**config.mk**
```make
export PLATFORM = asap7
export DESIGN_NAME = proc_sequencer
export DESIGN_NICKNAME = d
export VERILOG_FILES = /design/src/rtl/proc_sequencer.sv
export SDC_FILE = /design/constraint.sdc
export NUM_CORES = 1
export LEC_CHECK = 0
export BUFFER_PORTS_ARGS = -buffer_cell BUFx4_ASAP7_75t_R
export CORE_MARGIN = 0.75
export CORE_UTILIZATION = 60
export CORNER = BC
export CTS_CLUSTER_SIZE = 20
export DETAILED_ROUTE_END_ITERATION = 8
export PLACE_DENSITY = 0.95
export SYNTH_ARGS = -nofsm -noshare
export SYNTH_HDL_FRONTEND = slang
export SYNTH_SLANG_ARGS = --single-unit
export TNS_END_PERCENT = 10
```
**constraint.sdc**
```tcl
# times in ps, capacitances in fF
create_clock -name clock -period 1197 [get_ports clock]
set_input_delay 239.4 -clock clock [delete_from_list [all_inputs] [get_ports clock]]
set_output_delay 239.4 -clock clock [all_outputs]
set_load 2 [all_outputs]
```
**src/rtl/proc_sequencer.sv**
```systemverilog
// proc_sequencer: multi-cycle fetch/latch/exec/wb control and instruction RAM port arbiter for Processor Z.
// Latency 3+RAM_LATENCY cycles per instruction; no backpressure, working=0 aborts to IDLE.
module proc_sequencer #(
    parameter int         RAM_LATENCY = 1,
    parameter logic [8:0] PC_RESET    = 9'h000
) (
    input  logic        clock,
    input  logic        reset,
    input  logic        working,
    input  logic [8:0]  ext_addr,
    input  logic        ext_wr,
    input  logic [31:0] ext_wdata,
    output logic [8:0]  mem_addr,
    output logic        mem_wr,
    output logic [31:0] mem_wdata,
    output logic        mem_rd,
    input  logic [31:0] mem_rdata,
    output logic [3:0]  srcA,
    output logic [3:0]  srcB,
    input  logic [31:0] valA,
    input  logic [31:0] valB,
    output logic [3:0]  dstE,
    output logic [31:0] valE,
    output logic [8:0]  pc,
    output logic [2:0]  state,
    output logic        halted,
    output logic        err
);

    typedef enum logic [2:0] {
        S_IDLE  = 3'd0,
        S_FETCH = 3'd1,
        S_WAIT  = 3'd2,
        S_LATCH = 3'd3,
        S_EXEC  = 3'd4,
        S_WB    = 3'd5,
        S_HALT  = 3'd6,
        S_ERR   = 3'd7
    } state_t;

    localparam int WAIT_LAST = (RAM_LATENCY > 1) ? RAM_LATENCY - 2 : 0;

    state_t      st;
    logic [8:0]  pc_r;
    logic [8:0]  npc_r;
    logic [31:0] ir;
    logic        zf;
    logic        sf;
    logic        setf_r;
    logic        zf_n;
    logic        sf_n;
    logic [3:0]  dst_r;
    logic [31:0] val_r;
    logic        halted_r;
    logic        err_r;
    logic [1:0]  wait_cnt;

    logic [3:0]  icode;
    logic [3:0]  ifun;
    logic [3:0]  ra;
    logic [3:0]  rb;
    logic [15:0] valc;
    logic [8:0]  pc_inc;

    logic [3:0]  ex_dst;
    logic [31:0] ex_val;
    logic [8:0]  ex_npc;
    logic        ex_setf;
    logic        ex_zf;
    logic        ex_sf;
    logic        ex_halt;
    logic        ex_ill;
    logic [31:0] alu;
    logic        taken;

    assign icode  = ir[31:28];
    assign ifun   = ir[27:24];
    assign ra     = ir[23:20];
    assign rb     = ir[19:16];
    assign valc   = ir[15:0];
    assign pc_inc = pc_r + 9'd1;

    // The loader owns the RAM port only while idle.
    assign mem_addr  = (st == S_IDLE) ? ext_addr : pc_r;
    assign mem_wr    = (st == S_IDLE) && ext_wr;
    assign mem_wdata = (st == S_IDLE) ? ext_wdata : 32'h0;
    assign mem_rd    = (st == S_FETCH);

    assign srcA   = ra;
    assign srcB   = rb;
    assign dstE   = (working && !reset) ? dst_r : 4'hF;
    assign valE   = val_r;
    assign pc     = pc_r;
    assign state  = st;
    assign halted = halted_r;
    assign err    = err_r;

    always_comb begin
        ex_dst  = 4'hF;
        ex_val  = 32'h0;
        ex_npc  = pc_inc;
        ex_setf = 1'b0;
        ex_halt = 1'b0;
        ex_ill  = 1'b0;
        alu     = 32'h0;
        taken   = 1'b0;
        case (icode)
            4'h0: begin
                if (ifun == 4'h0) ex_halt = 1'b1;
                else              ex_ill  = 1'b1;
            end
            4'hF: ex_dst = 4'hF;
            4'h1: begin
                if (ifun == 4'h0 && !rb[3]) begin
                    ex_dst = rb;
                    ex_val = {16'h0, valc};
                end else begin
                    ex_ill = 1'b1;
                end
            end
            4'h2: begin
                if (ifun == 4'h0 && !ra[3] && !rb[3]) begin
                    ex_dst = rb;
                    ex_val = valA;
                end else begin
                    ex_ill = 1'b1;
                end
            end
            4'h6: begin
                if (ifun[3:2] == 2'b00 && !ra[3] && !rb[3]) begin
                    case (ifun[1:0])
                        2'd0:    alu = valB + valA;
                        2'd1:    alu = valB - valA;
                        2'd2:    alu = valB & valA;
                        default: alu = valB ^ valA;
                    endcase
                    ex_dst  = rb;
                    ex_val  = alu;
                    ex_setf = 1'b1;
                end else begin
                    ex_ill = 1'b1;
                end
            end
            4'h7: begin
                if (ifun[3:2] == 2'b00) begin
                    case (ifun[1:0])
                        2'd0:    taken = 1'b1;
                        2'd1:    taken = zf;
                        2'd2:    taken = !zf;
                        default: taken = sf;
                    endcase
                    if (taken) ex_npc = valc[8:0];
                end else begin
                    ex_ill = 1'b1;
                end
            end
            default: ex_ill = 1'b1;
        endcase
        ex_zf = (alu == 32'h0);
        ex_sf = alu[31];
    end

    always_ff @(posedge clock) begin
        if (reset) begin
            st       <= S_IDLE;
            pc_r     <= PC_RESET;
            npc_r    <= PC_RESET;
            ir       <= 32'h0;
            zf       <= 1'b0;
            sf       <= 1'b0;
            setf_r   <= 1'b0;
            zf_n     <= 1'b0;
            sf_n     <= 1'b0;
            dst_r    <= 4'hF;
            val_r    <= 32'h0;
            halted_r <= 1'b0;
            err_r    <= 1'b0;
            wait_cnt <= 2'd0;
        end else begin
            case (st)
                S_IDLE: begin
                    dst_r <= 4'hF;
                    if (working) st <= S_FETCH;
                end
                S_FETCH: begin
                    wait_cnt <= 2'd0;
                    if (!working)             st <= S_IDLE;
                    else if (RAM_LATENCY > 1) st <= S_WAIT;
                    else                      st <= S_LATCH;
                end
                S_WAIT: begin
                    if (!working)                       st <= S_IDLE;
                    else if (wait_cnt == 2'(WAIT_LAST)) st <= S_LATCH;
                    else                                wait_cnt <= wait_cnt + 2'd1;
                end
                S_LATCH: begin
                    if (!working) begin
                        st <= S_IDLE;
                    end else begin
                        ir <= mem_rdata;
                        st <= S_EXEC;
                    end
                end
                S_EXEC: begin
                    if (!working) begin
                        st <= S_IDLE;
                    end else if (ex_halt) begin
                        st       <= S_HALT;
                        halted_r <= 1'b1;
                    end else if (ex_ill) begin
                        st    <= S_ERR;
                        err_r <= 1'b1;
                    end else begin
                        dst_r  <= ex_dst;
                        val_r  <= ex_val;
                        npc_r  <= ex_npc;
                        setf_r <= ex_setf;
                        zf_n   <= ex_zf;
                        sf_n   <= ex_sf;
                        st     <= S_WB;
                    end
                end
                S_WB: begin
                    // Flags and PC commit together with the regfile write, so an abort leaves both untouched.
                    dst_r <= 4'hF;
                    if (!working) begin
                        st <= S_IDLE;
                    end else begin
                        pc_r <= npc_r;
                        if (setf_r) begin
                            zf <= zf_n;
                            sf <= sf_n;
                        end
                        st <= S_FETCH;
                    end
                end
                default: begin
                    if (!working) begin
                        st       <= S_IDLE;
                        pc_r     <= PC_RESET;
                        halted_r <= 1'b0;
                        err_r    <= 1'b0;
                        zf       <= 1'b0;
                        sf       <= 1'b0;
                    end
                end
            endcase
        end
    end

endmodule

```
* Word-level counts from Yosys, hierarchy flattened
Index checks and enable logic that the tools add are counted.
Cells by class: add/sub/neg operators 4, equal/unequal tests 26, muxes and demuxes 64, bitwise operators 6, reduce and logical (&&, ||, !) cells 32
Operator list (count):
- $pmux W32 S3 | 2
- $mux W32 | 4
- $mux W9 | 6
- $add A32 B32 Y32 | 1
- $and A32 B32 Y32 | 1
- $logic_not A32 Y1 | 1
- $sub A32 B32 Y32 | 1
- $xor A32 B32 Y32 | 1
- $mux W4 | 7
- $mux W1 | 22
- $ne A2 B2 Y1 const B | 10
- $mux W3 | 6
- $pmux W3 S6 | 1
- $pmux W9 S2 | 1
- $mux W16 | 1
- $reduce_and A4 Y1 | 4
- $pmux W4 S3 | 1
- $mux W2 | 5
- $reduce_or A5 Y1 | 2
- $add A9 B1 Y9 const B | 1
- $reduce_and A3 Y1 | 3
- $eq A4 B3 Y1 const B | 2
- $logic_not A4 Y1 | 2
- $pmux W1 S2 | 4
- 25 further kinds | 43
Word-level totals: flip-flop bits (word level) 98, word-level logic and storage cells 146

* Longest topological paths before layout
Gate-level depths: netlist (run 1).
word-level depth 9, gate-level depth with buffers 16

* Least setup slack after synthesis (run 1)
OpenSTA, ideal clock, no wires.
kind input to register, start point input valA[1], end point register zf_n, arrival time 575.6 ps, data required time 1181.9 ps, path slack 606.2 ps, stages on the path 15, cell sequence BUFx6f OR4x1 BUFx6f OAI22x1 XNOR2x2 AND2x2 AO32x1 AO21x1 AO221x1 XNOR2x2 AO221x1 AND4x1 AND5x1 AND4x1 AO31x2
Between the ends: cells in the longest elaborated chain, start to end 5
Ends and longest elaborated chain:
- from (decl) | line 20 | input logic [31:0] valA,
- $sub A32 B32 Y32 (tied with other cells) | line 133 | 2'd1: alu = valB - valA;
- $pmux W32 S3 (*) | line 131 | case (ifun[1:0])
- $mux W32 (*) | line 130 | if (ifun[3:2] == 2'b00 && !ra[3] && !rb[3]) begin
- $mux W32 (*) | line 107 | case (icode)
- $logic_not A32 Y1 (*) | line 159 | ex_zf = (alu == 32'h0);
- to (signal assigned) | line 218 | zf_n <= ex_zf;
- to (decl) | line 50 | logic zf_n;
Every way passes the cells marked *; elsewhere a longest branch is shown, timed or not. A chain may end at the register's enable or synchronous reset.

* Worst setup path after layout (run 1)
start point input reset, end point output dstE[1]
Between the ends: cells in the longest elaborated chain, start to end 3
Ends and longest elaborated chain:
- from (decl) | line 8 | input logic reset,
- $logic_not A1 Y1 | line 91 | assign dstE = (working && !reset) ? dst_r : 4'hF;
- $logic_and A1 B1 Y1 | line 91
- $mux W4 | line 91
- to (decl) | line 22 | output logic [3:0] dstE,
No other way between the ends.

==> results.json, run 1 <==
{
  "ctsHoldBuffers": 0,
  "diodes": 0,
  "die_h_um": 17.55,
  "ctsResizeCount": 0,
  "fin_area_um2": 176.1,
  "path_cells": "BUFx4 > INVx1 > AND2x2 > NAND2x1 > BUFx4",
  "first_global_vias": 11730,
  "hpwl_um": 3013,
  "yosysSeqAreaShare_pct": 18.49,
  "finalCriticalPeriod_ps": 704.8,
  "die_w_um": 17.55,
  "drv_cap": 0,
  "ys_types": 46,
  "cts_tree": "done",
  "power_frac_seq_pct": 33.8,
  "postRouteAntennaNets": 0,
  "routed_wl_um": 3799,
  "syn_area_per_cell_um2": 0.1168,
  "place.gp.congestion": 0.6364,
  "status": "finished, final reports clean",
  "crit_type": "input port to output pin",
  "max-slew-margin-rel_pct": 32.66,
  "cts_max_path_buffers": 2,
  "coreArea_um2": 255.5,
  "p_sw_share_pct": 32.29,
  "max_stage_delay_ps": 96,
  "ir_worst_vdd_mv": 1.572,
  "reg2reg_from": "ir[25]$_SDFFE_PP0P_",
  "syn_inst": 1323,
  "hold_viol": 0,
  "final_nets": 1607,
  "yosys_most_used_dff": "DFFHQNx1",
  "report.final.slew_viol_count": 0,
  "cts_setup_buffers": 0,
  "pwr-share-comb_pct": 44.1,
  "io_pins": 242,
  "cp_max_fo": 49,
  "cts_max_level": 3,
  "drt_first_iter_violations": 404,
  "area_growth_pct": 13.96,
  "drt_first_pass_iters": 4,
  "setup_tns_ps": 0,
  "final_common_cell": "BUFx4",
  "p_clk_share_pct": 22.1,
  "worstPathArrival_ps": 465,
  "syn_nets": 1465,
  "worstRegToRegCells": 13,
  "fmax_ghz": 1.419,
  "avgRoutedWirePerCell_um": 2.392,
  "grt_max_degree": 65,
  "grt_pass1_wl_um": 5847,
  "multi_input_area_um2": 111.8,
  "ys_ff_latch": 98,
  "r2r_end": "zf_n$_SDFFE_PP0P_",
  "powerDensity_nw_per_um2": 2153,
  "async_flop_share_pct": 0,
  "cp_data_required_time_ps": 958,
  "synthTopCellsByArea": "DFFHQNx1 18%, XNOR2x2 7.3%, OA211x2 6.4%",
  "die_area_um2": 307.9,
  "yosys.area.top_type": "DFFHQNx1",
  "hp-start": "dst_r[3]$_SDFFE_PP1P_",
  "dr_total_vias": 13080,
  "synth_top_area_share_pct": 18.49,
  "worst-path-buf-inv": 3,
  "whs_path_depth": 1,
  "overflow": 0,
  "cp_top_family": "buffers and inverters",
  "endpoint_kind": "output pin",
  "critPathSlowestCell": "INVx1",
  "rows": 59,
  "setup_violations": 0,
  "rsz0062_at_grt": "no",
  "synth_area_um2": 154.5,
  "crit_top_cell": "BUFx4",
  "rrSetupSlack_ps": 664,
  "cts_buffers": 9,
  "ys_warn_count": 1,
  "dpl-instance-area_um2": 174.0,
  "worst-slew-pin-transition_ps": 215.5,
  "seq_area_um2": 28.59,
  "p_switching_mw": 0.1224,
  "insertion_delay_ps": 50,
  "clkTransAtPathRegs_ps": 22,
  "p_leak_nw": 122.8,
  "initial_core_util_pct": 60.48,
  "vias_per_cell": 8.237,
  "grtUsageTotal_pct": 14.53,
  "clock_sinks": 98,
  "drive_gt1_share_pct": 46.19,
  "numPortBuffers": 241,
  "fin_crit_sh_pct": 58.88,
  "drc": 0,
  "cts-root-buf": "BUFx4",
  "hold_path_class": "register to register",
  "min_to": "dst_r[3]$_SDFFE_PP1P_",
  "final_cell_mix": "250 x BUFx4, 119 x INVx1, 98 x AND2x2",
  "fill_cells": 1258,
  "fin_skew_ps": 4.455,
  "intPower_mw": 0.2566,
  "cp-start-kind": "input port"
}
cells in the mapped netlist, types with 13 or more instances:
cell,n
INVx1,120
AND2x2,98
DFFHQNx1,98
BUFx2,95
AO21x1,92
NAND2x1,87
OA211x2,85
XNOR2x2,70
OR3x1,56
AND3x1,55
NOR2x1,53
OA21x2,48
OR4x1,36
OR2x2,35
AOI21x1,33
XOR2x2,32
OAI21x1,24
AO221x1,19
AOI221x1,19
MAJx2,19
AND4x1,18
AOI211x1,17
BUFx3,13
final cells by class:
class | instances | area share (%)
multi-input cells | 991 | 63.48
flip-flops and latches | 98 | 16.24
repair buffers | 245 | 14.17
inverters | 120 | 2.989
well taps | 118 | 1.954
clock buffers | 12 | 0.9688
clock inverters | 4 | 0.1987
sequential cells by signal, indices dropped and copies added, names as in the netlist:
| name | flops |
|---|---|
| dst_r | 4 |
| err | 1 |
| halted | 1 |
| ir | 32 |
| npc_r | 9 |
| pc | 9 |
| setf_r | 1 |
| sf | 1 |
| sf_n | 1 |
| state | 3 |
| valE | 32 |
| wait_cnt | 2 |
| zf | 1 |
| zf_n | 1 |
power groups by stage:
stage	Clock, mW	Combinational (mW)	Sequential (mW)
after global routing	0.0864	0.173	0.128
after detailed placement	0	0.166	0.133
after floorplan	0	0.128	0.132
after CTS	0.0830	0.166	0.128
after global placement	0	0.164	0.133
final	0.0837	0.167	0.128
logic make-up after synthesis:
| group | count (synthesis) | share of synthesized area (%) |
|---|---|---|
| and+or+nand+nor | 467 | 28.01 |
| adders and majority gates | 20 | 1.746 |
| DFF | 98 | 18.49 |
| xor gates and xnor gates | 113 | 11.83 |
| buffers and inverters | 234 | 9.181 |
| AOI/OAI and AO/OA | 391 | 30.73 |
metrics by stage:
step	total power [mW]	hold slack, ps	instances	worst slack, ps	utilization, %
floorplan	0.2598	35.41	1323	606.2	-
CTS	0.3774	38.81	1588	489.0	68.92
finish	0.3792	39.02	1588	492.2	68.92
global placement	0.2973	37.44	1572	490.6	68.12
detailed placement	0.2994	38.52	1572	490.6	68.12
global route	0.3874	40.49	1588	482.9	68.92
worst max-delay path by stage:
stage                       start           endpoint  depth (start not counted)
after global routing        reset            dstE[2]                          5
after detailed placement    reset            dstE[1]                          5
final                       reset            dstE[1]                          5
after global placement      reset            dstE[3]                          5
after floorplan           valA[1]  zf_n$_SDFFE_PP0P_                         15
after CTS                   reset            dstE[1]                          5
routing by layer:
layer  track usage (%)  wire length, µm
M4               2.998              626
M6                   0                0
M7                   0                0
M2               35.92             1271
M5               2.574              111
M3               29.08             1788
(Power assumes the default switching activity.)
==> run 2, diff against run 1 <==
--- a/config.mk
+++ b/config.mk
@@ -7,11 +7,11 @@
 export LEC_CHECK = 0
 export BUFFER_PORTS_ARGS = -buffer_cell BUFx4_ASAP7_75t_R
 export CORE_MARGIN = 0.75
-export CORE_UTILIZATION = 60
+export CORE_UTILIZATION = 52
 export CORNER = BC
 export CTS_CLUSTER_SIZE = 20
 export DETAILED_ROUTE_END_ITERATION = 8
-export PLACE_DENSITY = 0.95
+export PLACE_DENSITY = 0.92
 export SYNTH_ARGS = -nofsm -noshare
 export SYNTH_HDL_FRONTEND = slang
 export SYNTH_SLANG_ARGS = --single-unit
==> constraint.sdc (replaced) <==
# times in ps, capacitances in fF
create_clock -name clock -period 570 [get_ports clock]
set_input_delay 114 -clock clock [delete_from_list [all_inputs] [get_ports clock]]
set_output_delay 114 -clock clock [all_outputs]
set_load 2 [all_outputs]
==> results.json, run 2 (synthesis gave the netlist of run 1 again) <==
{
  "place.gp.congestion": 0.6733,
  "rows": 63,
  "cp_data_required_time_ps": 611,
  "setup_violations": 0,
  "ir_worst_vdd_mv": 1.886,
  "avgRoutedWirePerCell_um": 2.436,
  "dr_total_vias": 13190,
  "hpwl_um": 3119,
  "finalCriticalPeriod_ps": 471.5,
  "hold_path_class": "register to register",
  "final_nets": 1614,
  "max-slew-margin-rel_pct": 35.70,
  "vias_per_cell": 8.235,
  "hold_viol": 0,
  "cts_max_level": 3,
  "clkTransAtPathRegs_ps": 23,
  "drc": 0,
  "die_h_um": 18.74,
  "die_w_um": 18.74,
  "crit_type": "input port to register",
  "grt_pass1_wl_um": 5885,
  "cts_setup_buffers": 0,
  "wl_m3_um": 1804,
  "drt_first_pass_iters": 4,
  "cts_buffers": 9,
  "p_leak_nw": 123.5,
  "wl_m2_um": 1287,
  "diodes": 0,
  "drt_first_iter_violations": 372,
  "whs_path_depth": 1,
  "grtUsageTotal_pct": 12.97,
  "setup_tns_ps": 0,
  "fin_skew_ps": 5.232,
  "report.final.slew_viol_count": 0,
  "dpl-instance-area_um2": 175.0,
  "clock_sinks": 98,
  "io_pins": 242,
  "fin_area_um2": 176.6,
  "initial_core_util_pct": 52.73,
  "area_growth_pct": 14.30,
  "endpoint_kind": "register",
  "routed_wl_um": 3902,
  "drv_cap": 0,
  "numPortBuffers": 241,
  "first_global_vias": 11670,
  "cts_max_path_buffers": 2,
  "die_area_um2": 351.1,
  "grt_max_degree": 68,
  "fill_cells": 1437,
  "fin_util_pct": 60.28,
  "worst-slew-pin-transition_ps": 205.8,
  "overflow": 0,
  "fin_crit_sh_pct": 82.71,
  "ctsResizeCount": 0,
  "postRouteAntennaNets": 0,
  "drive_gt1_share_pct": 46.41,
  "worstPathArrival_ps": 512,
  "coreArea_um2": 293.0,
  "cts_tree": "done",
  "cts-root-buf": "BUFx4",
  "ctsHoldBuffers": 0,
  "cp_max_fo": 11,
  "final_cell_mix": "250 x BUFx4, 119 x INVx1, 98 x AND2x2",
  "status": "finished, final reports clean",
  "cp-start-kind": "input port",
  "powerDensity_nw_per_um2": 4377,
  "worstRegToRegCells": 13,
  "final_common_cell": "BUFx4",
  "wl_m4_um": 663,
  "rsz0062_at_grt": "no",
  "fmax_ghz": 2.121,
  "insertion_delay_ps": 51
}
[run 2: cell count changes in the layout (fill, tap and decap cells not counted)]
cell	before	now
BUFx2	0	1
BUFx24	1	0
BUFx3	4	9
BUFx6f	0	2
INVx3	2	1
INVx5	2	1
INVx6	0	1
[run 2: worst paths after layout]
path / start / to / slack, ps
max: valA[2] / zf_n$_SDFFE_PP0P_ / 99
min: dst_r[3]$_SDFFE_PP1P_ / dst_r[3]$_SDFFE_PP1P_ / 38
max reg2reg: ir[24]$_SDFFE_PP0P_ / zf_n$_SDFFE_PP0P_ / 115
min reg2reg: dst_r[3]$_SDFFE_PP1P_ / dst_r[3]$_SDFFE_PP1P_ / 38
[run 2: final cells by class]
| class | count | area (µm²) | area share (%) |
|---|---|---|---|
| inverter | 120 | 5.263 | 2.980 |
| multi-input combinational | 991 | 111.8 | 63.29 |
| tap | 126 | 3.674 | 2.080 |
| clock buffer | 12 | 1.341 | 0.7595 |
| clock inverter | 3 | 0.2916 | 0.1651 |
| sequential | 98 | 28.59 | 16.19 |
| timing repair buffer | 252 | 25.68 | 14.54 |
[run 2: per-stage QoR]
step	hold WS [ps]	cells	total power, mW	setup slack (ps)
4_1_cts	37.52	1602	0.7703	103.2
3_3_place_gp	36.60	1587	0.6259	53.00
2_1_floorplan	35.41	1323	0.5455	104.6
6_report	37.95	1602	0.7732	98.54
3_5_place_dp	37.14	1587	0.6302	46.37
5_1_grt	39.25	1602	0.7895	93.42
[run 2: routing by layer]
metal	vias to the layer above	global-route usage, %	share of wire (%)
M5	8	3.219	3.6
M4	142	3.252	17
M7	-	0	0
M3	1210	25.56	46
M2	6890	31.06	33
M6	0	0	0.18
M1	4942	-	-
[run 2: critical path, stage by stage]
cell     delay (ps)
BUFx4            20
OR4x1            53
OR5x1            69
NAND2x1          21
XNOR2x2          34
AND2x2           20
AND2x2           16
AO221x2          31
XNOR2x1          21
NAND3x1          17
AO31x2           20
AND5x1           29
AND4x1           24
AO31x2           16
[run 2: power breakdown]
group | internal, mW | switching, mW | leakage (nW)
combinational | 0.194 | 0.160 | 106
sequential | 0.263 | 0.00536 | 16.1
clock | 0.0603 | 0.0904 | 1.27
total | 0.518 | 0.255 | 123
==> run 3, diff against run 2 <==
==> constraint.sdc (replaced) <==
# times in ps, capacitances in fF
create_clock -name clock -period 420 [get_ports clock]
set_input_delay 84 -clock clock [delete_from_list [all_inputs] [get_ports clock]]
set_output_delay 84 -clock clock [all_outputs]
set_load 2 [all_outputs]
==> results.json, run 3 (synthesis gave the netlist of run 1 again) <==
{
  "clkTransAtPathRegs_ps": 25,
  "rows": 63,
  "p_leak_nw": 137.9,
  "ir_worst_vdd_mv": 2.641,
  "endpoint_kind": "register",
  "placed_cells": 1727,
  "drive_gt1_share_pct": 51.08,
  "clock_sinks": 98,
  "rsz0062_at_grt": "no",
  "dr_total_vias": 13600,
  "die_w_um": 18.74,
  "fin_crit_sh_pct": 95.53,
  "initial_core_util_pct": 52.73,
  "fmax_ghz": 2.492,
  "overflow": 0,
  "worstPathArrival_ps": 442,
  "cts_max_level": 3,
  "final_cells": 1743,
  "drt_first_pass_iters": 6,
  "worst-slew-pin-transition_ps": 165.7,
  "crit_type": "input port to register",
  "cts_buffers": 9,
  "seq_area_um2": 28.59,
  "fill_cells": 1391,
  "grtUsageTotal_pct": 13.49,
  "cts-root-buf": "BUFx4",
  "grt_pass1_wl_um": 6129,
  "avgRoutedWirePerCell_um": 2.302,
  "io_pins": 242,
  "status": "finished, final reports clean",
  "insertion_delay_ps": 52,
  "multi_input_area_um2": 111.8,
  "final_common_cell": "BUFx4",
  "max-slew-margin-rel_pct": 48.22,
  "fin_util_pct": 64.90,
  "cts_max_path_buffers": 2,
  "cts_setup_buffers": 0,
  "ctsResizeCount": 0,
  "ctsHoldBuffers": 0,
  "cp-start-kind": "input port",
  "hold_viol": 0,
  "final_cell_mix": "250 x BUFx4, 143 x BUFx3, 119 x INVx1",
  "place.gp.congestion": 0.6297,
  "die_h_um": 18.74,
  "die_area_um2": 351.1,
  "fin_skew_ps": 6.315,
  "drt_first_iter_violations": 388,
  "first_global_vias": 12270,
  "area_growth_pct": 23.07,
  "grt_max_degree": 55,
  "cp_max_fo": 13,
  "routed_wl_um": 4013,
  "diodes": 0,
  "vias_per_cell": 7.801,
  "postRouteAntennaNets": 0,
  "numPortBuffers": 241,
  "dpl-instance-area_um2": 187.6,
  "coreArea_um2": 293.0,
  "hpwl_um": 3296,
  "cp_data_required_time_ps": 461,
  "cts_tree": "done",
  "drv_cap": 0,
  "hold_path_class": "register to register",
  "drc": 0,
  "report.final.slew_viol_count": 0,
  "setup_violations": 0,
  "fin_area_um2": 190.2,
  "final_nets": 1754,
  "powerDensity_nw_per_um2": 6060,
  "finalCriticalPeriod_ps": 401.2
}
-- run 3: worst max-delay path, cell delays in order --
cell	delay (ps)
BUFx4	16
OR4x1	31
BUFx6f	19
OR5x1	40
BUFx3	22
OA21x2	24
XNOR2x1	18
MAJx2	25
AO211x2	18
AO21x1	18
NAND2x1	10
AO31x2	17
AO21x1	17
AND5x1	27
AND5x1	31
AO31x2	16
-- run 3: final cells by class --
| class | count | area share (%) |
|---|---|---|
| repair buffers | 392 | 20.13 |
| inverters | 120 | 2.768 |
| flip-flops and latches | 98 | 15.03 |
| multi-input cells | 991 | 58.81 |
| clock buffers | 12 | 0.9814 |
| well taps | 126 | 1.932 |
| clock inverters | 4 | 0.3450 |
-- run 3: metrics by stage --
stage               hold slack, ps  setup TNS, ps  worst slack, ps  total power [mW]
finish                       37.51              0            18.78             1.152
global route                 38.70              0            14.83             1.177
CTS                          37.45              0            24.87             1.149
detailed placement           36.68         -132.4           -31.58            0.9034
global placement             36.45         -112.4           -29.41            0.8966
floorplan                    35.41         -12.12           -12.12            0.7412
-- run 3: power breakdown --
group | leakage [nW] | internal (mW) | switching, mW
clock | 2.00 | 0.127 | 0.134
combinational | 120 | 0.302 | 0.228
sequential | 16.1 | 0.357 | 0.00466
-- run 3: worst paths after layout --
check	startpoint	endpoint	slack, ps	cells after the start
setup / recovery	valA[3]	zf_n$_SDFFE_PP0P_	19	16
hold reg to reg	dst_r[3]$_SDFFE_PP1P_	dst_r[3]$_SDFFE_PP1P_	38	1
setup reg to reg	ir[25]$_SDFFE_PP0P_	zf_n$_SDFFE_PP0P_	24	15
hold / removal	dst_r[3]$_SDFFE_PP1P_	dst_r[3]$_SDFFE_PP1P_	38	1
-- run 3: metal layers --
metal  up-vias  track usage [%]  wire length [µm]
M2        7075            32.49              1372
M4         134            3.263               645
M3        1166            26.74              1852
M6           0                0                 1
M7           -                0                 0
M1        5219                -                 -
M5           4            3.041               141
